[src/rtl/ex_operand_stage.sv]
// ID/EX pipeline register with operand forwarding from MEM/WB, load-use stall
// detection and bubble insertion on stall or branch flush.
module ex_operand_stage (
  input  logic        clk,
  input  logic        rst_n,
  input  logic        id_valid,
  input  logic [4:0]  id_rs,
  input  logic [4:0]  id_rt,
  input  logic        id_uses_rs,
  input  logic        id_uses_rt,
  input  logic [31:0] id_rs_val,
  input  logic [31:0] id_rt_val,
  input  logic [31:0] id_imm,
  input  logic [4:0]  id_shamt,
  input  logic [3:0]  id_alu_op,
  input  logic        id_alu_src,
  input  logic [4:0]  id_wreg,
  input  logic        id_reg_write,
  input  logic        id_mem_read,
  input  logic        id_mem_write,
  input  logic        id_mem_to_reg,
  input  logic        flush,
  input  logic        mem_reg_write,
  input  logic [4:0]  mem_wreg,
  input  logic [31:0] mem_result,
  input  logic        wb_reg_write,
  input  logic [4:0]  wb_wreg,
  input  logic [31:0] wb_result,
  output logic        stall,
  output logic        ex_valid,
  output logic [31:0] alu_a,
  output logic [31:0] alu_b,
  output logic [4:0]  alu_shamt,
  output logic [3:0]  alu_op,
  output logic [31:0] ex_store_data,
  output logic [4:0]  ex_wreg,
  output logic        ex_reg_write,
  output logic        ex_mem_read,
  output logic        ex_mem_write,
  output logic        ex_mem_to_reg
);

  localparam int unsigned XLEN = 32;
  localparam int unsigned RW   = 5;
  localparam int unsigned OPW  = 4;

  typedef struct packed {
    logic            valid;
    logic [RW-1:0]   rs;
    logic [RW-1:0]   rt;
    logic [XLEN-1:0] rs_val;
    logic [XLEN-1:0] rt_val;
    logic [XLEN-1:0] imm;
    logic [RW-1:0]   shamt;
    logic [OPW-1:0]  alu_op;
    logic            alu_src;
    logic [RW-1:0]   wreg;
    logic            reg_write;
    logic            mem_read;
    logic            mem_write;
    logic            mem_to_reg;
  } ex_reg_t;

  ex_reg_t ex_q;
  ex_reg_t ex_d;
  logic    load_use;
  logic [XLEN-1:0] fwd_rs;
  logic [XLEN-1:0] fwd_rt;

  // Consumer in ID reads the register a load in EX has not yet fetched.
  always_comb begin
    load_use = 1'b0;
    if (id_valid && ex_q.valid && ex_q.mem_read && (ex_q.wreg != RW'(0))) begin
      load_use = (id_uses_rs && (id_rs == ex_q.wreg)) ||
                 (id_uses_rt && (id_rt == ex_q.wreg));
    end
  end

  assign stall = load_use & ~flush;

  // Flush or load-use inserts an all-zero bubble; otherwise capture ID.
  always_comb begin
    ex_d = '0;
    if (!flush && !load_use) begin
      ex_d.valid      = id_valid;
      ex_d.rs         = id_rs;
      ex_d.rt         = id_rt;
      ex_d.rs_val     = id_rs_val;
      ex_d.rt_val     = id_rt_val;
      ex_d.imm        = id_imm;
      ex_d.shamt      = id_shamt;
      ex_d.alu_op     = id_alu_op;
      ex_d.alu_src    = id_alu_src;
      ex_d.wreg       = id_wreg;
      ex_d.reg_write  = id_reg_write;
      ex_d.mem_read   = id_mem_read;
      ex_d.mem_write  = id_mem_write;
      ex_d.mem_to_reg = id_mem_to_reg;
    end
  end

  always_ff @(posedge clk) begin
    if (!rst_n) begin
      ex_q <= '0;
    end else begin
      ex_q <= ex_d;
    end
  end

  // MEM has priority over WB; register 0 is hardwired and never forwarded.
  always_comb begin
    fwd_rs = ex_q.rs_val;
    if (mem_reg_write && (mem_wreg != RW'(0)) && (mem_wreg == ex_q.rs)) begin
      fwd_rs = mem_result;
    end else if (wb_reg_write && (wb_wreg != RW'(0)) && (wb_wreg == ex_q.rs)) begin
      fwd_rs = wb_result;
    end
  end

  always_comb begin
    fwd_rt = ex_q.rt_val;
    if (mem_reg_write && (mem_wreg != RW'(0)) && (mem_wreg == ex_q.rt)) begin
      fwd_rt = mem_result;
    end else if (wb_reg_write && (wb_wreg != RW'(0)) && (wb_wreg == ex_q.rt)) begin
      fwd_rt = wb_result;
    end
  end

  assign ex_valid      = ex_q.valid;
  assign alu_a         = fwd_rs;
  assign alu_b         = ex_q.alu_src ? ex_q.imm : fwd_rt;
  assign ex_store_data = fwd_rt;
  assign alu_shamt     = ex_q.shamt;
  assign alu_op        = ex_q.alu_op;
  assign ex_wreg       = ex_q.wreg;
  assign ex_reg_write  = ex_q.valid & ex_q.reg_write;
  assign ex_mem_read   = ex_q.valid & ex_q.mem_read;
  assign ex_mem_write  = ex_q.valid & ex_q.mem_write;
  assign ex_mem_to_reg = ex_q.valid & ex_q.mem_to_reg;

endmodule

[config.mk]
export PLATFORM = ihp-sg13g2
export DESIGN_NAME = ex_operand_stage
export DESIGN_NICKNAME = d
export VERILOG_FILES = /design/src/rtl/ex_operand_stage.sv
export SDC_FILE = /design/constraint.sdc
export NUM_CORES = 1
export LEC_CHECK = 0
export BUFFER_PORTS_ARGS = -buffer_cell sg13g2_buf_2
export CAP_MARGIN = 20
export CORE_MARGIN = 30
export CORE_UTILIZATION = 46
export CTS_BUF_LIST = sg13g2_buf_4 sg13g2_buf_8
export CTS_CLUSTER_SIZE = 5
export DETAILED_ROUTE_END_ITERATION = 10
export PLACE_DENSITY = 0.79
export SYNTH_ARGS = -nofsm -noshare
export SYNTH_HDL_FRONTEND = slang
export SYNTH_SLANG_ARGS = --single-unit
[constraint.sdc]
create_clock -name clk -period 1.3 [get_ports clk]
set_clock_uncertainty 0.1 [all_clocks]
set_input_delay 0.195 -clock clk [delete_from_list [all_inputs] [get_ports clk]]
set_output_delay 0.195 -clock clk [all_outputs]
set_load 0.005 [all_outputs]
# Yosys cells after proc, flatten, opt, wreduce, memory -nomap -nowiden
# Index checks and enable logic that the tools add are counted.
# totals
register_bits	126
latchBits	0
mem_bits_rw	0
romBits	0
input_bits	207
output_inout_bits	116
wordCells	51
memories	0
# classes
n_addsub	0
n_mul	0
div	0
magnitude_cmp	0
eq_ne	6
n_shift	0
mux	6
bitwise_logic	6
reduce_logical	19
# op_table
operator	count
two-way mux 32 bit	5
== test 5 bit	6
nonzero test 5 bit	3
logical AND 1 bit	12
bitwise AND 1 bit	5
logical NOT 1 bit	2
AND reduction 2 bit	1
logical OR 1 bit	1
two-way mux 1 bit	1
inverter 1 bit	1

# Longest topological paths before layout
# Gate-level depths: netlist of the first run.
# depth
word_depth	7
mapped_depth	8
mapped_depth_nobuf	5

# Least setup slack after synthesis of the first run
# OpenSTA, ideal clock, no wires.
# synth_timing
path_type	input to output
startpoint	in wb_reg_write
endpoint	out alu_b[20]
arrival_time_ps	1126
t_required_ps	1005
path_slack_ps	-121
path_stages	7
n_path_buf	2
cell_sequence	buf_1 > inv_1 > nor4_2 > buf_8 > a21o_2 > a22oi_1 > mux2_1
# synth_between
elab_chain_len	5
# synth_lines
element	line	source
from (decl)	26	input logic wb_reg_write,
logical AND 1 bit (2 in series)	124	end else if (wb_reg_write && (wb_wreg != RW'(0)) && (wb_wreg == ex_q.rt)) begin
two-way mux 32 bit	124	
two-way mux 32 bit	122	if (mem_reg_write && (mem_wreg != RW'(0)) && (mem_wreg == ex_q.rt)) begin
named net ex_store_data[20]	35	output logic [31:0] ex_store_data,
two-way mux 32 bit	131	assign alu_b = ex_q.alu_src ? ex_q.imm : fwd_rt;
to (decl)	32	output logic [31:0] alu_b,
# The timed path passes the listed nets, and every way through them passes these cells.

# Final worst setup path of the first run
# layout_timing
startpoint	reg ex_q[116] (netlist bit)
endpoint	out ex_store_data[13]
# layout_between
elab_chain_len	4
elab_cells_between_ends	6
classes_between	2 x eq/ne; 2 x mux; 2 x reduce/logical
# layout_lines
element	line	source
from (decl)	64	ex_reg_t ex_q;
from (signal assigned)	104	ex_q <= '0;
from (signal assigned)	106	ex_q <= ex_d;
== test 5 bit	124	
logical AND 1 bit	124	
two-way mux 32 bit	124	
two-way mux 32 bit (*)	122	
to (decl)	35	
# Mark *: on every way between the ends. The rest lies on a longest branch, timed or not.

==> flow_summary.ini, run 1 <==
[cts]
clockBufferDepth = 3
htreeDepth = 5
path_clk_slew_ns = 0.03
cts_buffers = 49
cts_sinks = 126
cts_tree = built
clock_latency_ns = 0.31
root_buffer = buf_8

[logic_synthesis]
synth_area_um2 = 12900
synth.avg_cell_area_um2 = 15.5
synth_common_cells = inv_1, dfrbpq_1, nor2_1, mux2_1, buf_1
synth_cells = 837
synth_cell_type_count = 29
ys.flop_type = dfrbpq_1
synth_top_area_share_pct = 47.7
synth-seq-area-share_pct = 47.7
synth.area.top_cells = dfrbpq_1, mux2_1, inv_1
synth_top_area_cell = dfrbpq_1
ys_ff_latch = 126
yosysWarnings = 1
synth.most_common_cell = inv_1

[timing]
drv_fanout = 1
hold-worst-slack_ns = 0.0308
finalSetupViolations = 223
max_freq_ghz = 0.513
fin_crit_sh_pct = 150
hold_viol_final = 0
slew_violations = 0
worstMarginPinSlew_ns = 0.275
grt_setup_unrepaired = true
setup_ws_ns = -0.648
final.setup.tns_ns = -88.73
min_period_ns = 1.95
max-slew-margin-rel_pct = 89.0

[power_and_ir_drop]
p_per_area_nw_per_um2 = 486
p_sw_share_pct = 20.0
p_int_w = 0.00925
clock_power_share_pct = 36.3
vdd_ir_drop_max_uv = 10700
p_sw_w = 0.00231
leakagePower_nw = 554
seq_power_share_pct = 47.3
p_comb_share_pct = 16.4

[floorplanning]
top_level_ports = 323
die_w_um = 228
std_cell_rows = 44
die_h_um = 228
start_util_pct = 46.5
coreArea_um2 = 27900
tap_cells = 0
die_area_um2 = 51900

[critical_path]
endpoint_kind = primary output
cp_data_required_time_ns = 1.00
rr_worst_depth = 9
path_max_fanout = 8
r2r_start = ex_wreg[0]
criticalPathCategory = reg2out
reg2reg_slack_ns = -0.32
crit_arrival_ns = 1.65
cp-start-kind = flip-flop
r2r_end = alu_shamt[1]

[placement]
dp_cells = 1385
dp_hpwl_mm = 34.7
io_buffers = 322
globalplace.congestion = 0.616

[global_route]
metal3_usage_pct = 17.9
grt_max_degree = 17
grt_pass1_wl_mm = 73.7
grt_use_total_pct = 13.2
grt_busiest_layer = Metal2
grt_use_metal2_pct = 35.3
grt_pass1_vias = 8689
antenna_found_initial = 0
overflow = 0
grtUsagemetal4_pct = 1.69

[finish]
layoutNonFillerInstCount = 1599
layout.nets = 1806
drive_gt1_share_pct = 42.9
fillers = 829
multi_input_area_um2 = 5700
syn2layout_area_growth_pct = 83.8
diodes = 0
seqCellArea_um2 = 6190

[drt]
ant_nets = 0
post_drt_wl_per_cell_um = 35.1
drc_errors = 0
drt-total-wl_mm = 56.1
drtPass1Iterations = 5
viasPerCell = 5.76
vias = 9207
initialDrtViolationCount = 872

[run_status]
status = complete, but fails checks
violations = fanout limit, setup timing

[hold_path]
hold_path.class = in2reg
min_path_cells = 4
worstHoldStart = id_rt[3]
hold_end = ex_q[118]

[job]
maxCapViolations = 0
-- flip-flops by register name, summed over array words and instances (netlist names) --
| signal | cells |
|---|---|
| alu_op | 4 |
| ex_q | 111 |
| alu_shamt | 5 |
| ex_valid | 1 |
| ex_wreg | 5 |
-- logic make-up after synthesis --
group,count (synthesis),synth area share [%]
buffers and inverters,265,13.0
AND/OR/NAND/NOR,211,13.2
flip-flops,126,47.7
AO/OA/AOI/OAI,120,10.8
multiplexers,86,12.1
XOR/XNOR,28,3.14
other,1,0.0561
-- stage by stage --
step / util [%] / setup slack [ns] / power (W) / instance area (um^2)
floorplan: - / -0.114 / 0.00598 / 13900
global placement: 65.4 / -0.525 / 0.00666 / 18200
detailed placement: 65.4 / -0.558 / 0.00669 / 18200
CTS: 83.5 / -0.586 / 0.0113 / 23300
global route: 85.4 / -0.755 / 0.0118 / 23800
finish: 85.4 / -0.648 / 0.0116 / 23800
-- worst max-delay path by stage --
stage | startpoint | to | slack (ns) | cells past startpoint
6_report | ex_q[116] | ex_store_data[13] | -0.65 | 10
5_1_grt | ex_q[116] | ex_store_data[13] | -0.76 | 10
4_1_cts | ex_q[117] | alu_b[2] | -0.59 | 9
3_5_place_dp | wb_wreg[1] | ex_store_data[23] | -0.56 | 9
3_3_place_gp | wb_wreg[1] | ex_store_data[23] | -0.53 | 9
2_1_floorplan | wb_wreg[3] | alu_b[14] | -0.11 | 6
-- critical path, cell delays in order (launching register included) --
cell	delay (ns)
dfrbpq_2	0.20
or2_1	0.11
a221oi_1	0.22
buf_8	0.16
buf_8	0.08
buf_16	0.07
a21oi_2	0.06
a221oi_1	0.15
buf_2	0.14
a21oi_1	0.04
buf_2	0.09
-- layout make-up --
| type | instances | area share, % |
|---|---|---|
| sequential | 126 | 26.0 |
| inverter | 194 | 4.44 |
| clock buffer | 49 | 4.86 |
| timing repair buffer | 657 | 36.8 |
| tie | 126 | 3.84 |
| clock inverter | 2 | 0.0457 |
| multi-input combinational | 445 | 23.9 |
-- cells in the final DEF, fill, tap and decap left out, types with 37 or more instances in the layout --
cell type	n
buf_1	86
dfrbpq_1	114
tiehi	126
nand2_1	37
dlygate4sd3_1	123
mux2_1	86
inv_1	196
a22oi_1	45
buf_2	351
nor2_2	126
buf_8	100
-- power groups by stage --
stage / clock, W / combinational [W] / sequential [W]
after floorplan: 0 / 0.000497 / 0.00548
after global placement: 0 / 0.00118 / 0.00549
after detailed placement: 0 / 0.00120 / 0.00549
after CTS: 0.00411 / 0.00170 / 0.00546
after global routing: 0.00438 / 0.00199 / 0.00547
final: 0.00420 / 0.00189 / 0.00547
-- layer usage --
| layer | wire length (um) | part of all wire [%] | vias up |
|---|---|---|---|
| Metal1 | - | - | 4142 |
| Metal2 | 29200 | 52 | 4394 |
| Metal3 | 21200 | 38 | 667 |
| Metal4 | 5730 | 10 | 4 |
| Metal5 | 4 | 0.0071 | - |
-- repair_timing --
item                                   4_1_cts  5_1_grt
gates resized for setup                    220       65
hold buffers                               123        0
pin swaps                                   42       27
endpoints found under the hold margin      123        0
setup buffers                               29       17
setup endpoints to repair                  218      223
No activity file was read; power rests on OpenSTA's default activity.
==> inputs of run 2 (changes only) <==
CORE_UTILIZATION = 39   (was 46)
PLACE_DENSITY = 0.66   (was 0.79)
clock period = 1.9 ns   (was 1.3 ns; I/O delays follow)
==> run 2 against run 1 <==
  * The run still ends with fanout limit, setup timing unresolved
  * Wire length shrank 27%
  * Critical path type unchanged
  * Highest routed layer unchanged
  * Largest cell class is now flip-flops and latches
  * Global-route usage shrank 4.3 points
  * Critical path depth down 1
  * Register-to-register slack better by 0.66 ns
  * Non-clock buffer count shrank 171
  * Die area increased by 13%
  * Critical endpoint is now alu_b[16]
  * Via count fell by 24%
  * Clock power shrank 34%
  * Core utilization fell by 26 points
  * Final cell count down 11%
==> flow_summary.ini, run 2 (same netlist as run 1, synthesis figures left out) <==
[run_status]
violations = fanout limit, setup timing
status = complete, but fails checks

[floorplanning]
die_area_um2 = 58700
tap_cells = 0
coreArea_um2 = 33000
die_w_um = 242
top_level_ports = 323
start_util_pct = 39.2
std_cell_rows = 48
die_h_um = 242

[job]
maxCapViolations = 0

[timing]
finalSetupViolations = 59
fin_crit_sh_pct = 106
hold_viol_final = 0
max-slew-margin-rel_pct = 87.9
final.setup.tns_ns = -3.29
min_period_ns = 2.01
drv_fanout = 1
setup_ws_ns = -0.114
worstMarginPinSlew_ns = 0.304
grt_setup_unrepaired = true
slew_violations = 0
max_freq_ghz = 0.497

[finish]
layout.nets = 1635
final_cell_mix = buf_2, inv_1, nor2_1, tiehi, dfrbpq_1
diodes = 0
syn2layout_area_growth_pct = 52.4
mostFrequentLayoutCell = buf_2
largest_reg_flops = 111
regMostFlops = ex_q
drive_gt1_share_pct = 35.6

[cts]
htreeDepth = 5
root_buffer = buf_8
cts_tree = built
cts_sinks = 126
path_clk_slew_ns = 0.02
clock_latency_ns = 0.30
clockBufferDepth = 3
cts_buffers = 49

[global_route]
grt_max_degree = 17
overflow = 0
antenna_found_initial = 0
grt_pass1_wl_mm = 56.9
grt_use_total_pct = 8.91
grt_pass1_vias = 7256

[power_and_ir_drop]
vdd_ir_drop_max_uv = 14400
p_per_area_nw_per_um2 = 374
leakagePower_nw = 971
finalPower_w = 0.00737

[drt]
drtPass1Iterations = 4
drc_errors = 0
ant_nets = 0
post_drt_wl_per_cell_um = 28.8
initialDrtViolationCount = 414
viasPerCell = 4.91
vias = 7011
drt-total-wl_mm = 41.2

[critical_path]
cp-start-kind = flip-flop
rr_worst_depth = 8
endpoint_kind = primary output
criticalPathCategory = reg2out
path_max_fanout = 5
cp_data_required_time_ns = 1.51
crit_arrival_ns = 1.63

[placement]
io_buffers = 322
dp_hpwl_mm = 34.4
globalplace.congestion = 0.599

[hold_path]
hold_path.class = in2reg
min_path_cells = 3
-- run 2: worst max-delay path, stage by stage, from the launching register on --
cell and delay, ns:
dfrbpq_2 0.18, buf_2 0.08, xor2_1 0.10, a221oi_1 0.18
buf_2 0.19, and2_2 0.15, buf_8 0.09, a221oi_1 0.11
o21ai_1 0.14, buf_2 0.12
-- run 2: path summary, 6_finish.rpt --
path / startpoint / endpoint / slack [ns]
setup / recovery: ex_q[117] / alu_b[16] / -0.11
hold / removal: id_rt_val[18] / ex_q[69] / 0.03
setup reg to reg: ex_wreg[3] / ex_q[124] / 0.34
hold reg to reg: ex_q[2] / ex_wreg[2] / 0.53
-- run 2: power by group --
group          switching, W  internal (W)
Clock              0.000905       0.00188
Sequential        0.0000242       0.00371
Combinational      0.000403      0.000445
Total               0.00133       0.00604
-- run 2: routing by layer --
layer	share of wire (%)	routed length, um	global-route usage, %
Metal2	54	22400	22.1
Metal3	43	17900	14.2
Metal4	2.3	948	0.163
Metal5	0.0024	1	0
-- run 2: final cells by class --
| class | instances | area, um^2 |
|---|---|---|
| clock buffers | 49 | 1160 |
| clock inverters | 2 | 10.9 |
| fillers | 1820 | 13300 |
| inverters | 194 | 1060 |
| multi-input cells | 445 | 5180 |
| flip-flops and latches | 126 | 6180 |
| tie cells | 126 | 914 |
| repair buffers | 486 | 5230 |
-- run 2: timing repair --
action,4_1_cts,5_1_grt
pin swaps,45,21
cloned,0,0
hold buffers,0,13
resized for setup,61,41
endpoints found under the hold margin,0,13
setup buffers,18,18
endpoints found under the setup margin,95,96
-- run 2: per-stage QoR --
step | worst slack [ns] | hold WS (ns) | std cells | utilization (%) | cell area (um^2)
final | -0.114 | 0.0296 | 1428 | 59.8 | 19700
after global routing | -0.211 | 0.000178 | 1428 | 59.8 | 19700
after CTS | -0.138 | 0.00483 | 1397 | 57.7 | 19000
after detailed placement | -0.0443 | 0.335 | 1329 | 52.5 | 17300
after global placement | 0.0321 | 0.331 | 1329 | 52.5 | 17300
after floorplan | 0.299 | 0.269 | 962 | - | 13900
==> inputs of run 3 (changes only) <==
==> constraint.sdc (replaced) <==
create_clock -name clk -period 1.9 [get_ports clk]
set_clock_uncertainty 0.1 [all_clocks]
set_input_delay 0.19 -clock clk [delete_from_list [all_inputs] [get_ports clk]]
set_output_delay 0.19 -clock clk [all_outputs]
set_load 0.1 [all_outputs]
==> run 3 against run 2 <==
  * Highest routed layer unchanged
  * Critical endpoint is now alu_b[10]
  * Via count up 14%
  * Count of clock-buffer cells in the layout unchanged
  * Sequential cell count unchanged
  * First-iteration DRC count up 23%
  * Sequential power about the same
  * Core utilization up 17 points
  * Largest power group unchanged
  * Worst setup slack worse by 0.039 ns
  * The flow still finishes with violations (fanout limit, setup timing)
  * Register-to-register slack worse by 0.15 ns
  * Wire length up 18%
  * Final cell count up 8.4%
  * Combinational power up 130%
  * Design area up 28%
==> flow_summary.ini, run 3 (same netlist as run 1, synthesis figures left out) <==
[floorplanning]
die_w_um = 242
coreArea_um2 = 33000
die_area_um2 = 58700
die_h_um = 242
start_util_pct = 39.2
std_cell_rows = 48
top_level_ports = 323
tap_cells = 0

[critical_path]
cp-start-kind = flip-flop
reg2reg_slack_ns = 0.19
critPathSlowestCell = o21ai_1
endpoint_kind = primary output
criticalPathCategory = reg2out
path_buf_inv = 4
cp_data_required_time_ns = 1.61
cpLargestDelayFamily = compound AO/OA/AOI/OAI gates
crit_arrival_ns = 1.76
path_max_fanout = 6
slowest_delay_ns = 0.27
worstPathCellList = or2_1 -> a221oi_1 -> buf_2 -> buf_8 -> and2_2 -> buf_8 -> a221oi_1 -> o21ai_1 -> buf_16

[global_route]
overflow = 0
grt_pass1_vias = 8152
antenna_found_initial = 0
grt_use_total_pct = 10.7
grt_max_degree = 17
grt_pass1_wl_mm = 67.8

[power_and_ir_drop]
finalPower_w = 0.00848
vdd_ir_drop_max_uv = 7470
leakagePower_nw = 826
p_per_area_nw_per_um2 = 335

[drt]
initialDrtViolationCount = 510
post_drt_wl_per_cell_um = 31.5
viasPerCell = 5.15
drtPass1Iterations = 4
metal4_length_mm = 1.80
ant_nets = 0
drc_errors = 0
vias = 7971
wl_metal2_mm = 26.1
wl_metal3_mm = 20.9
drt-total-wl_mm = 48.8

[cts]
path_clk_slew_ns = 0.03
htreeDepth = 5
cts_sinks = 126
clockBufferDepth = 3
root_buffer = buf_8
cts_tree = built
cts_buffers = 49
clock_latency_ns = 0.30

[timing]
finalSetupViolations = 50
drv_fanout = 1
max_freq_ghz = 0.487
grt_setup_unrepaired = true
fin_crit_sh_pct = 108
worstMarginPinSlew_ns = 0.284
hold_viol_final = 0
setup_ws_ns = -0.153
max-slew-margin-rel_pct = 88.7
min_period_ns = 2.05
slew_violations = 0

[finish]
fillers = 1256
multi_input_area_um2 = 5360
syn2layout_area_growth_pct = 95.5
layout.nets = 1755
final_cell_mix = buf_2, inv_1, nor2_1, tiehi, dlygate4sd3_1
post-route-util_pct = 76.7
final_area_um2 = 25300
diodes = 0
largest_reg_flops = 111
drive_gt1_share_pct = 38.0
mostFrequentLayoutCell = buf_2
regMostFlops = ex_q
seqCellArea_um2 = 6190

[placement]
place_area_um2 = 20900
dp_hpwl_mm = 36.3
globalplace.congestion = 0.603
io_buffers = 322

[hold_path]
hold_path.class = in2reg

[run_status]
status = complete, but fails checks
violations = fanout limit, setup timing

[job]
maxCapViolations = 0
[run 3: cell types whose count changed in the layout (fill, tap and decap cells not counted), sizes merged]
cell / previous run / this run
dlygate4sd3: 13 / 126
buf: 522 / 529
[run 3: final timing paths]
check | start | endpoint | cells after the start
worst max-delay path | ex_q[116] | alu_b[10] | 9
worst max register to register | ex_wreg[3] | alu_shamt[2] | 8
worst min-delay path | flush | ex_q[42] | 5
worst min register to register | ex_q[2] | ex_q[42] | 5
[run 3: metrics by stage]
stage,setup WS (ns),TNS [ns],hold WS (ns),cells
after CTS,-0.0989,-0.868,0.116,1532
after global routing,-0.246,-11.19,0.128,1548
after floorplan,-0.277,-7.72,0.174,962
final,-0.153,-2.76,0.146,1548
after detailed placement,0.0114,0,0.238,1336
after global placement,0.0273,0,0.237,1336
[run 3: area by class of cell]
class | instances | area share [%]
Clock buffer | 49 | 4.57
Inverter | 194 | 4.17
Timing Repair Buffer | 606 | 42.0
Multi-Input combinational cell | 445 | 21.2
Sequential cell | 126 | 24.4
Clock inverter | 2 | 0.0430
Tie cell | 126 | 3.61
[run 3: power breakdown]
part           internal [W]  total (W)  switching, W
logic              0.000981    0.00195      0.000974
clock network       0.00188    0.00279      0.000904
registers           0.00371    0.00374     0.0000247
total               0.00658    0.00848       0.00190
[run 3: worst min-delay path, stage by stage]
cell and delay, ns:
buf_2 0.07, nor2b_1 0.03, o21ai_1 0.08, buf_8 0.11, nor2_1 0.03
[run 3: timing repair]
action | 4_1_cts | 5_1_grt
hold buffers | 126 | 0
setup buffers | 20 | 16
hold endpoints to repair | 126 | 0
gates resized for setup | 94 | 76
pin swaps | 43 | 36
endpoints found under the setup margin | 95 | 96
[run 3: layer usage]
metal	up-vias	GRT usage (%)	part of all wire, %
Metal5	-	0	0.029
Metal4	4	0.282	3.7
Metal3	245	16.7	43
Metal2	3690	26.9	53
Metal1	4032	-	-
